### src/rtl/clk_ctrl_pkg.sv
// Shared constants for the clock divider controller: FSM state encodings
// and default widths for the divide value and the edge counter.
package clk_ctrl_pkg;

   // Controller states (two-bit encoding; 2'd3 is unused and recovers to idle)
   localparam logic [1:0] ST_IDLE     = 2'd0;
   localparam logic [1:0] ST_RUN      = 2'd1;
   localparam logic [1:0] ST_STOPPING = 2'd2;

   // Default widths
   localparam int DIV_W_DEF = 8;
   localparam int CNT_W_DEF = 16;

endpackage

### src/rtl/clk_div_counter.sv
// Loadable down-counter used to time each half-period of clk_out.
// tc flags a count of zero; the owner reloads on tc, so the counter never
// needs to wrap in normal use.
module clk_div_counter #(
   parameter int W = 8
) (
   input  logic         clk,
   input  logic         reset,
   input  logic         en,
   input  logic         load,
   input  logic [W-1:0] load_val,
   output logic         tc
);

   logic [W-1:0] count_reg;

   // Load has priority over counting; counting only while enabled
   always_ff @(posedge clk) begin
      if (reset) begin
         count_reg <= '0;
      end else if (load) begin
         count_reg <= load_val;
      end else if (en) begin
         count_reg <= count_reg - W'(1);
      end
   end

   assign tc = (count_reg == '0);

endmodule

### src/rtl/clk_div_ctrl.sv
// Run-time clock divider / gate. Produces a registered, divided clk_out with
// a one-cycle tick on each rising edge, and sequences start/stop so that a
// stop request always lets the current high half finish (no runt pulses).
module clk_div_ctrl
   import clk_ctrl_pkg::*;
#(
   parameter int DIV_W   = DIV_W_DEF,
   parameter int CNT_W   = CNT_W_DEF,
   parameter int DIV_RST = 1
) (
   input  logic             clk,
   input  logic             reset,
   input  logic             start,
   input  logic             stop,
   input  logic             load,
   input  logic [DIV_W-1:0] div_in,
   output logic             clk_out,
   output logic             tick,
   output logic             busy,
   output logic [DIV_W-1:0] div_q,
   output logic [CNT_W-1:0] edges_q
);

   logic [1:0]       state_reg,  state_next;
   logic             clk_reg,    clk_next;
   logic             tick_reg,   tick_next;
   logic [CNT_W-1:0] edges_reg,  edges_next;
   logic [DIV_W-1:0] div_reg,    div_next;
   logic             cnt_load;
   logic             cnt_en;
   logic             cnt_tc;
   logic             go;

   // A run request only counts when stop is not asserted alongside it
   assign go = start & ~stop;

   // Next-state logic: divide value update, FSM, output clock and edge count
   always_comb begin
      // A divide value of zero is meaningless; store it as one
      div_next   = div_reg;
      if (load) begin
         div_next = (div_in == '0) ? DIV_W'(1) : div_in;
      end
      state_next = state_reg;
      clk_next   = clk_reg;
      tick_next  = 1'b0;
      edges_next = edges_reg;
      cnt_load   = 1'b0;
      cnt_en     = 1'b0;

      case (state_reg)
         ST_IDLE: begin
            clk_next = 1'b0;
            if (go) begin
               state_next = ST_RUN;
               cnt_load   = 1'b1;
               edges_next = '0;
            end
         end
         ST_RUN: begin
            if (stop && !clk_reg) begin
               // Already parked low: leave immediately without toggling
               state_next = ST_IDLE;
            end else begin
               cnt_en = 1'b1;
               if (stop) begin
                  state_next = ST_STOPPING;
               end
               if (cnt_tc) begin
                  clk_next = ~clk_reg;
                  cnt_load = 1'b1;
                  if (!clk_reg) begin
                     tick_next  = 1'b1;
                     edges_next = edges_reg + CNT_W'(1);
                  end else if (stop) begin
                     // High half ends on this very edge: nothing left to wait for
                     state_next = ST_IDLE;
                  end
               end
            end
         end
         ST_STOPPING: begin
            if (!clk_reg) begin
               // Cannot normally happen; park safely
               state_next = ST_IDLE;
               clk_next   = 1'b0;
            end else begin
               cnt_en = 1'b1;
               if (go) begin
                  state_next = ST_RUN;
               end
               if (cnt_tc) begin
                  clk_next = 1'b0;
                  cnt_load = 1'b1;
                  if (!go) begin
                     state_next = ST_IDLE;
                  end
               end
            end
         end
         default: begin
            state_next = ST_IDLE;
            clk_next   = 1'b0;
         end
      endcase
   end

   // Half-period timer; reloads with the (possibly just loaded) divide value
   clk_div_counter #(
      .W (DIV_W)
   ) u_counter (
      .clk      (clk),
      .reset    (reset),
      .en       (cnt_en),
      .load     (cnt_load),
      .load_val (div_next - DIV_W'(1)),
      .tc       (cnt_tc)
   );

   // State and output registers with synchronous reset
   always_ff @(posedge clk) begin
      if (reset) begin
         state_reg <= ST_IDLE;
         clk_reg   <= 1'b0;
         tick_reg  <= 1'b0;
         edges_reg <= '0;
         div_reg   <= DIV_W'(DIV_RST);
      end else begin
         state_reg <= state_next;
         clk_reg   <= clk_next;
         tick_reg  <= tick_next;
         edges_reg <= edges_next;
         div_reg   <= div_next;
      end
   end

   assign clk_out = clk_reg;
   assign tick    = tick_reg;
   assign busy    = (state_reg != ST_IDLE);
   assign div_q   = div_reg;
   assign edges_q = edges_reg;

endmodule
### config.mk
export PLATFORM = ihp-sg13g2
export DESIGN_NAME = clk_div_ctrl
export DESIGN_NICKNAME = d
export VERILOG_FILES = /design/src/rtl/clk_ctrl_pkg.sv /design/src/rtl/clk_div_counter.sv /design/src/rtl/clk_div_ctrl.sv
export SDC_FILE = /design/constraint.sdc
export NUM_CORES = 1
export LEC_CHECK = 0
export ABC_CLOCK_PERIOD_IN_PS = 1400
export BUFFER_PORTS_ARGS = -buffer_cell sg13g2_buf_2
export CAP_MARGIN = 20
export CORE_MARGIN = 24
export CORE_UTILIZATION = 45
export DETAILED_ROUTE_END_ITERATION = 6
export GPL_ROUTABILITY_DRIVEN = 0
export PLACE_DENSITY = 0.76
export SYNTH_ARGS = -nofsm -noshare
export SYNTH_HDL_FRONTEND = slang
export SYNTH_SLANG_ARGS = --single-unit
export TNS_END_PERCENT = 50
### constraint.sdc
create_clock -name clk -period 1.4 [get_ports clk]
set_input_delay 0.14 -clock clk [delete_from_list [all_inputs] [get_ports clk]]
set_output_delay 0.14 -clock clk [all_outputs]
set_load 0.02 [all_outputs]
==> reports/results.md, run 1 <==
### Setup path
• reg2reg — worst setup path category
• sg13g2_dfrbpq_1 — slowest stage cell, crit path
• u_counter.count_reg[5] — worst setup path startpoint
• 1500 ps — endpoint required time on the critical path
• nor4_2, nand3_1, a221oi_1, buf_2, buf_1, nand4_1, xor2_1, nor2_1 — worst-path cell chain
• simple AND/OR/NAND/NOR gates — top cell family by delay on the critical path
• 8 — count of cells along the worst register-to-register path
• 2 — number of buffers and inverters on the critical path
• 8 — path length in cells of the critical path
• register — critical path endpoint category
• 8 — worst-path fanout max
• register — critical path startpoint category
• 200 ps — stage delay of the slowest cell on the critical path
• 1430 ps — arrival time reported for the critical path endpoint
• u_counter.count_reg[5] — RR Startpoint

### CTS
• sg13g2_buf_4 — root cell of the clock tree
• 2 — largest buffer count on any clock path
• 40 ps — CTS clk-pin slew, worst paths
• 9 — Num CTS Buffers
• 220 ps — insertion delay to the later sink of the worst-skew pair
• 36 — clock tree sinks
• 0 — cts hold-fix bufs
• 3 — H-tree depth
• built — CTS tree

### Cells and area
• 15.8% — share of cells above drive strength 1
• 16 — number of flip-flops in the largest register
• 0 — antenna diode instance count
• 0.00177 mm^2 — register area
• 0.00185 mm^2 — area of the multi-input gates
• 446 — total of fill cells in the finished design
• 23.8% — Synth-to-Final Area Change
• 353 — count of nets after finishing

### Yosys
• sg13g2_dfrbpq_1 — most used flip-flop cell after synthesis
• sg13g2_nor2_1 — most common cell in the synthesized netlist
• 0.00373 mm^2 — Netlist Area Pre-Place
• 47.3% — post-synth top area share
• 1 — Warnings, synthesis
• 237 — Gate Count Post-Synth
• 15.7 um^2 — average instance area after synthesis
• 36 — synthesis-stage register bit count
• 47.3% — fraction of the yosys area taken by sequential cells
• sg13g2_nor2_1, sg13g2_dfrbpq_1, sg13g2_nand2_1 — top cell types by occurrence after synthesis
• sg13g2_dfrbpq_1 — post-synthesis cell type with the largest combined area
• sg13g2_dfrbpq_1, sg13g2_nor2_1, sg13g2_xor2_1 — Synth area leaders
• 28 — Unique masters post-synth

### Hold path
• reset — startpoint of the most critical hold path
• in2reg — path class of the lowest-slack min-delay path
• 2 — Worst Hold Depth

### STA
• 1330 ps — clock period minus final worst setup slack
• 0 ps — Total Negative Setup Slacks
• 0 — pins over their slew limit
• yes — setup repair after global routing missed its margin
• 0 — setup-violating endpoint count in the final report
• 89.6% — worst slew slack as a fraction of its limit
• 0 — Final Hold Viols
• 260 ps — transition time of the tightest slew-check pin
• 4.46 ps — post-route clock skew
• 750 MHz — Fmax achieved
• 0 — number of max-fanout violations in the final report
• 95.2% — post-route fraction of the period consumed by the critical path

### Global route
• Metal2 — global routing's busiest layer
• 0% — global-route track usage on Metal4
• 6.91% — GRT Metal3 Usage
• 13.4% — GR Layer Usage Metal2
• 0 — remaining global-route overflow
• 1,805 — number of global-route vias before repair
• 0 — number of antenna violations at the first check in global routing
• 9 — largest net degree at the start of global routing
• 10,800 um — wire length of the first global-routing pass
• 4.88% — global router's overall resource usage

### Floorplan
• 47.3% — Initial Utilization
• 23 — site row count
• 0 — well tap count
• 0.00789 mm^2 — Floorplan Core Area
• 40 — IO Pins
• 0.0193 mm^2 — area enclosed by the die boundary
• 139 um — die extent in y
• 139 um — Chip Width

### Route
• 6820 um — final wirelength
• 19.9 um — Wirelength per Cell
• 0 — Antenna Nets Post-Route
• 5.38 — via density per instance
• 0 — DRC errors left
• 4 — Initial DRT Pass Iterations
• 1,839 — detailed-route via count
• 132 — number of DRC violations after detailed-routing iteration 0

### Power and ir drop
• 0.00447 V — maximum vdd ir drop
• 2340 uW — total design power
• 0.221 uW — standby leakage power
• 506 mW/mm^2 — Power Density

### Job
• 0 — number of max-cap violations

### Place
• 39 — Port-buffer cells
• 5450 um — DP Wirelength

### Outcome
• completed — outcome

==> routing by layer <==
| layer | vias to the layer above | share of wire, % | wire length [um] |
|---|---|---|---|
| Metal3 | 30 | 39 | 2690 |
| Metal1 | 1024 | - | - |
| Metal2 | 785 | 59 | 4020 |
| Metal5 | - | 0 | 0 |
| Metal4 | 0 | 1.6 | 112 |
==> area by class of cell <==
type                    count  share of cell area, %
repair buffers             65                   11.9
multi-input cells         184                   40.0
inverters                   8                  0.943
clock inverters             4                  0.471
flip-flops and latches     36                   38.2
tie cells                  36                   5.66
clock buffers               9                   2.83
==> layout by cell type, fill, tap and decap left out, drive strengths merged <==
cell	Yosys	final
buf	8	74
nor2	40	40
tiehi	1	36
dfrbpq	36	36
nand2	18	18
xor2	14	14
inv	8	12
a21oi	11	11
nor2b	10	10
nand3	10	10
nor3	10	10
o21ai	10	10
nand2b	9	9
nand4	9	9
mux2	7	7
a22oi	6	6
a221oi	5	5
and2	5	5
nor4	5	5
and3	4	4
xnor2	4	4
a21o	4	4
and4	1	1
or2	1	1
nand3b	1	1
==> path summary, 6_finish.rpt <==
path	to	slack, ps
setup / recovery	edges_q[8]	70
setup reg to reg	edges_q[8]	70
hold / removal	div_q[7]	100
hold reg to reg	edges_q[0]	330
==> stage by stage <==
step           worst slack (ps)  std cells  area [um^2]  utilization, %  hold WS, ps
2_1_floorplan              15.6        272         3980               -          201
3_3_place_gp               96.5        326         4440            56.3          317
3_5_place_dp               53.7        326         4440            56.3          322
4_1_cts                    35.1        339         4590            58.2         95.0
5_1_grt                   -34.3        342         4620            58.6         86.8
6_report                   66.7        342         4620            58.6         98.0
==> power by group <==
| part | internal, uW | switching [uW] |
|---|---|---|
| Sequential | 1460 | 30.2 |
| Clock | 244 | 234 |
| Combinational | 150 | 220 |
==> timing repair <==
item	4_1_cts	5_1_grt
setup endpoints to repair	0	5
gates resized for setup	0	2
setup buffers	0	3
==> worst register-to-register path, delay by kind of cell (launching register included) <==
kind | cells | stage delay, ps
AND/OR/NAND/NOR | 4 | 480
flip-flops | 1 | 200
AO/OA/AOI/OAI | 1 | 160
XOR/XNOR | 1 | 130
buffers and inverters | 2 | 240
==> cell families (layout without fill, tap and decap cells) <==
group	count (synthesis)	in the layout	synth area share (%)
and+or+nand+nor	123	123	29.0
AOI/OAI and AO/OA	36	36	10.2
DFF	36	36	47.3
xor gates and xnor gates	18	18	7.00
buffers and inverters	16	86	2.97
muxes	7	7	3.40
other	1	36	0.195
Power figures use the tool's default switching activity.
==> run 2, diff against run 1 <==
--- a/config.mk
+++ b/config.mk
@@ -12,7 +12,7 @@
 export CORE_UTILIZATION = 45
 export DETAILED_ROUTE_END_ITERATION = 6
 export GPL_ROUTABILITY_DRIVEN = 0
-export PLACE_DENSITY = 0.76
+export PLACE_DENSITY_LB_ADDON = 0.3
 export SYNTH_ARGS = -nofsm -noshare
 export SYNTH_HDL_FRONTEND = slang
 export SYNTH_SLANG_ARGS = --single-unit
==> reports/results.md, run 2 (synthesized netlist as in run 1, its figures left out) <==
### Outcome
• completed — outcome

### Setup path
• edges_q[14] — capturing point of the worst reg2reg path
• nor4_2, nand3_1, a221oi_1, buf_2, nand4_1, xor2_1, nor2_1 — worst-path cell chain
• register — critical path endpoint category
• 1380 ps — arrival time reported for the critical path endpoint
• reg2reg — worst setup path category
• 110 ps — internal reg-to-reg setup slack
• u_counter.count_reg[0] — RR Startpoint
• 190 ps — stage delay of the slowest cell on the critical path
• simple AND/OR/NAND/NOR gates — top cell family by delay on the critical path
• 1 — number of buffers and inverters on the critical path
• 1490 ps — endpoint required time on the critical path
• register — critical path startpoint category
• 7 — count of cells along the worst register-to-register path
• sg13g2_dfrbpq_2 — slowest stage cell, crit path
• 7 — worst-path fanout max

### STA
• 0 — number of max-fanout violations in the final report
• 0 — setup-violating endpoint count in the final report
• 0 ps — Total Negative Setup Slacks
• 1290 ps — clock period minus final worst setup slack
• 92.1% — post-route fraction of the period consumed by the critical path
• 89.0% — worst slew slack as a fraction of its limit
• 776 MHz — Fmax achieved
• 5.17 ps — post-route clock skew
• 0 — pins over their slew limit
• 275 ps — transition time of the tightest slew-check pin
• 79.8 ps — Worst Hold Margin
• 0 — Final Hold Viols
• yes — setup repair after global routing missed its margin

### CTS
• sg13g2_buf_4 — root cell of the clock tree
• 36 — clock tree sinks
• 3 — H-tree depth
• 220 ps — insertion delay to the later sink of the worst-skew pair
• 40 ps — CTS clk-pin slew, worst paths
• 9 — Num CTS Buffers
• built — CTS tree
• 2 — largest buffer count on any clock path

### Power and ir drop
• 0.216 uW — standby leakage power
• 0.00495 V — maximum vdd ir drop
• 509 mW/mm^2 — Power Density
• 2360 uW — total design power

### Global route
• 0 — number of antenna violations at the first check in global routing
• 9 — largest net degree at the start of global routing
• 1,889 — number of global-route vias before repair
• 0 — remaining global-route overflow
• 5.35% — global router's overall resource usage
• 11,600 um — wire length of the first global-routing pass

### Route
• 110 — number of DRC violations after detailed-routing iteration 0
• 5.34 — via density per instance
• 21.4 um — Wirelength per Cell
• 0 — Antenna Nets Post-Route
• 4 — Initial DRT Pass Iterations
• 7370 um — final wirelength
• 1,836 — detailed-route via count
• 0 — DRC errors left

### Hold path
• in2reg — path class of the lowest-slack min-delay path
• 2 — Worst Hold Depth
• reset — startpoint of the most critical hold path
• div_q[5] — Worst Hold End

### Floorplan
• 0 — well tap count
• 40 — IO Pins
• 47.3% — Initial Utilization
• 0.00789 mm^2 — Floorplan Core Area
• 0.0193 mm^2 — area enclosed by the die boundary
• 139 um — Chip Width
• 23 — site row count
• 139 um — die extent in y

### Cells and area
• 344 — fin cells
• 16 — number of flip-flops in the largest register
• 0.00464 mm^2 — final instance area
• 24.3% — Synth-to-Final Area Change
• 16.3% — share of cells above drive strength 1
• 355 — count of nets after finishing
• sg13g2_buf_2 — most common library cell in the layout ignoring fill and taps
• sg13g2_buf_2, sg13g2_nor2_1, sg13g2_tiehi — most frequent cells in the layout
• 0 — antenna diode instance count

### Place
• 0.00445 mm^2 — post-placement cell area
• 327 — number of placed cells counting well taps
• 5860 um — DP Wirelength
• 39 — Port-buffer cells

### Job
• 0 — number of max-cap violations

run 2: cell types whose count changed in the layout (fill, tap and decap cells not counted):
cell / change
sg13g2_buf_1: +3
sg13g2_dfrbpq_1: -3
sg13g2_buf_2: -1
sg13g2_dfrbpq_2: +3
run 2: how the worst max path moves through the flow:
stage | depth (start not counted) | end | from
5_1_grt | 7 | edges_q[12] | u_counter.count_reg[7]
3_5_place_dp | 7 | edges_q[12] | u_counter.count_reg[5]
2_1_floorplan | 7 | edges_q[12] | u_counter.count_reg[0]
4_1_cts | 7 | edges_q[12] | u_counter.count_reg[5]
6_report | 7 | edges_q[14] | u_counter.count_reg[0]
3_3_place_gp | 7 | edges_q[12] | u_counter.count_reg[5]
run 2: cell type report:
class	instances	area, um^2
repair buffers	67	561
clock buffers	9	131
inverters	8	43.5
flip-flops and latches	36	1770
fillers	468	3250
clock inverters	4	21.8
multi-input cells	184	1850
tie cells	36	261
run 2: where the power goes:
group          switching (uW)  internal [uW]
clock                     247            244
sequential               30.5           1460
combinational             225            152
total                     502           1860
run 2: metal layers:
layer	part of all wire (%)	vias up	GRT usage, %	wire length [um]
Metal2	60	784	14.7	4430
Metal4	1.6	0	0	121
Metal1	-	1030	-	-
Metal5	0	-	0	0
Metal3	38	22	7.53	2820
run 2: stage by stage:
stage,utilization [%],setup slack (ps)
after global placement,56.4,87.1
after CTS,58.3,4.31
after global routing,58.8,-5.32
final,58.8,111
after detailed placement,56.4,20.8
after floorplan,-,15.6
run 2: repair_timing:
item,CTS,global route
resized for setup,0,5
endpoints found under the hold margin,0,0
setup buffers,0,4
endpoints found under the setup margin,0,7
hold buffers,0,0
==> run 3, diff against run 2 <==
--- a/config.mk
+++ b/config.mk
@@ -12,7 +12,8 @@
 export CORE_UTILIZATION = 45
 export DETAILED_ROUTE_END_ITERATION = 6
 export GPL_ROUTABILITY_DRIVEN = 0
-export PLACE_DENSITY_LB_ADDON = 0.3
+export PLACE_DENSITY = 0.78
+export SETUP_SLACK_MARGIN = 0.2
 export SYNTH_ARGS = -nofsm -noshare
 export SYNTH_HDL_FRONTEND = slang
 export SYNTH_SLANG_ARGS = --single-unit
==> reports/results.md, run 3 (synthesized netlist as in run 1, its figures left out) <==
### Outcome
• completed — outcome

### Hold path
• in2reg — path class of the lowest-slack min-delay path

### Floorplan
• 47.3% — Initial Utilization
• 0 — well tap count
• 0.00789 mm^2 — Floorplan Core Area
• 139 um — die extent in y
• 139 um — Chip Width
• 40 — IO Pins
• 23 — site row count
• 0.0193 mm^2 — area enclosed by the die boundary

### Route
• 20.9 um — Wirelength per Cell
• 0 — DRC errors left
• 97 — number of DRC violations after detailed-routing iteration 0
• 1,914 — detailed-route via count
• 4 — Initial DRT Pass Iterations
• 7180 um — final wirelength
• 0 — Antenna Nets Post-Route
• 5.58 — via density per instance

### STA
• 89.3% — worst slew slack as a fraction of its limit
• 1320 ps — clock period minus final worst setup slack
• 2.98 ps — post-route clock skew
• 94.3% — post-route fraction of the period consumed by the critical path
• 269 ps — transition time of the tightest slew-check pin
• yes — setup repair after global routing missed its margin
• 0 ps — Total Negative Setup Slacks
• 0 — pins over their slew limit
• 60.0 ps — Worst Hold Margin
• 0 — Final Hold Viols
• 0 — setup-violating endpoint count in the final report
• 758 MHz — Fmax achieved
• 0 — number of max-fanout violations in the final report

### Cells and area
• 0.00177 mm^2 — register area
• sg13g2_buf_2 — most common library cell in the layout ignoring fill and taps
• 0.00186 mm^2 — area of the multi-input gates
• 354 — count of nets after finishing
• 444 — total of fill cells in the finished design
• 0 — antenna diode instance count
• 24.6% — Synth-to-Final Area Change
• 16 — number of flip-flops in the largest register
• 18.4% — share of cells above drive strength 1
• 0.00465 mm^2 — final instance area
• sg13g2_buf_2, sg13g2_nor2_1, sg13g2_tiehi — most frequent cells in the layout

### Global route
• 9 — largest net degree at the start of global routing
• 1,862 — number of global-route vias before repair
• 5.26% — global router's overall resource usage
• 0 — number of antenna violations at the first check in global routing
• 11,400 um — wire length of the first global-routing pass
• 0 — remaining global-route overflow

### CTS
• 2 — largest buffer count on any clock path
• 36 — clock tree sinks
• 0 — cts hold-fix bufs
• 9 — Num CTS Buffers
• 40 ps — CTS clk-pin slew, worst paths
• 230 ps — insertion delay to the later sink of the worst-skew pair
• sg13g2_buf_4 — root cell of the clock tree
• 3 — H-tree depth
• built — CTS tree

### Power and ir drop
• 63.5% — part of the total power dissipated in sequential elements
• 0.220 uW — standby leakage power
• 1860 uW — internal cell power
• 0.00886 V — maximum vdd ir drop
• 20.5% — clock group share of total power
• 499 uW — Net Sw Power
• 16.0% — combinational cell fraction of total power
• 21.1% — fraction of power spent switching nets
• 508 mW/mm^2 — Power Density

### Job
• 0 — number of max-cap violations

### Setup path
• 1510 ps — endpoint required time on the critical path
• nor4_2, nand3_1, buf_1, a221oi_1, buf_2, nand3_1, xor2_1, nor2_1 — worst-path cell chain
• sg13g2_nand3_1 — most prevalent standard cell on the critical path
• reg2reg — worst setup path category
• register — critical path endpoint category
• 200 ps — stage delay of the slowest cell on the critical path
• 1430 ps — arrival time reported for the critical path endpoint
• 5 — worst-path fanout max
• register — critical path startpoint category
• sg13g2_dfrbpq_1 — slowest stage cell, crit path

### Place
• 0.00442 mm^2 — post-placement cell area
• 39 — Port-buffer cells
• 5620 um — DP Wirelength

## run 3: cell count changes in the layout (fill, tap and decap cells not counted), sizes merged
cell	before	now
buf	76	75
## run 3: repair_timing
action                     4_1_cts  5_1_grt
setup buffers                    5        2
pin swaps                        5        7
setup endpoints to repair       22       23
resized for setup                4        6
## run 3: cell type report
class | instances | share of cell area, %
Clock buffer | 9 | 2.81
Clock inverter | 4 | 0.468
Inverter | 8 | 0.937
Multi-Input combinational cell | 184 | 40.0
Sequential cell | 36 | 38.2
Tie cell | 36 | 5.62
Timing Repair Buffer | 66 | 12.0
## run 3: worst paths after layout
path | startpoint | endpoint | slack, ps | cells past startpoint
worst max register to register | u_counter.count_reg[4] | edges_q[3] | 80 | 8
worst max-delay path | u_counter.count_reg[4] | edges_q[3] | 80 | 8
worst min register to register | edges_q[0] | edges_q[0] | 330 | 2
worst min-delay path | reset | div_q[7] | 60 | 2
## run 3: metrics by stage
| stage | instances | total power (uW) | util (%) | setup WS, ps |
|---|---|---|---|---|
| 2_1_floorplan | 272 | 1750 | - | 75.3 |
| 3_3_place_gp | 323 | 1860 | 56.0 | 99.3 |
| 3_5_place_dp | 323 | 1870 | 56.0 | 51.1 |
| 4_1_cts | 341 | 2360 | 58.5 | 84.6 |
| 5_1_grt | 343 | 2470 | 58.9 | -12.0 |
| 6_report | 343 | 2360 | 58.9 | 80.0 |
## run 3: worst max-delay path, delay by kind of cell (launching register included)
| kind | cells | cell delay [ps] |
|---|---|---|
| DFF | 1 | 200 |
| xor gates and xnor gates | 1 | 120 |
| and+or+nand+nor | 4 | 470 |
| AOI/OAI and AO/OA | 1 | 160 |
| buffers and inverters | 2 | 250 |
## run 3: power by group through the flow
stage | Sequential (uW) | Clock (uW) | Combinational, uW
global placement | 1510 | 0 | 353
CTS | 1500 | 495 | 367
global route | 1500 | 544 | 417
finish | 1500 | 483 | 379
detailed placement | 1510 | 0 | 360
floorplan | 1510 | 0 | 237
## run 3: routing by layer
metal,wire length [um],vias to the layer above,global-route usage (%)
Metal2,4220,837,14.8
Metal5,0,-,0
Metal4,222,0,0
Metal3,2740,52,7.15
Metal1,-,1025,-
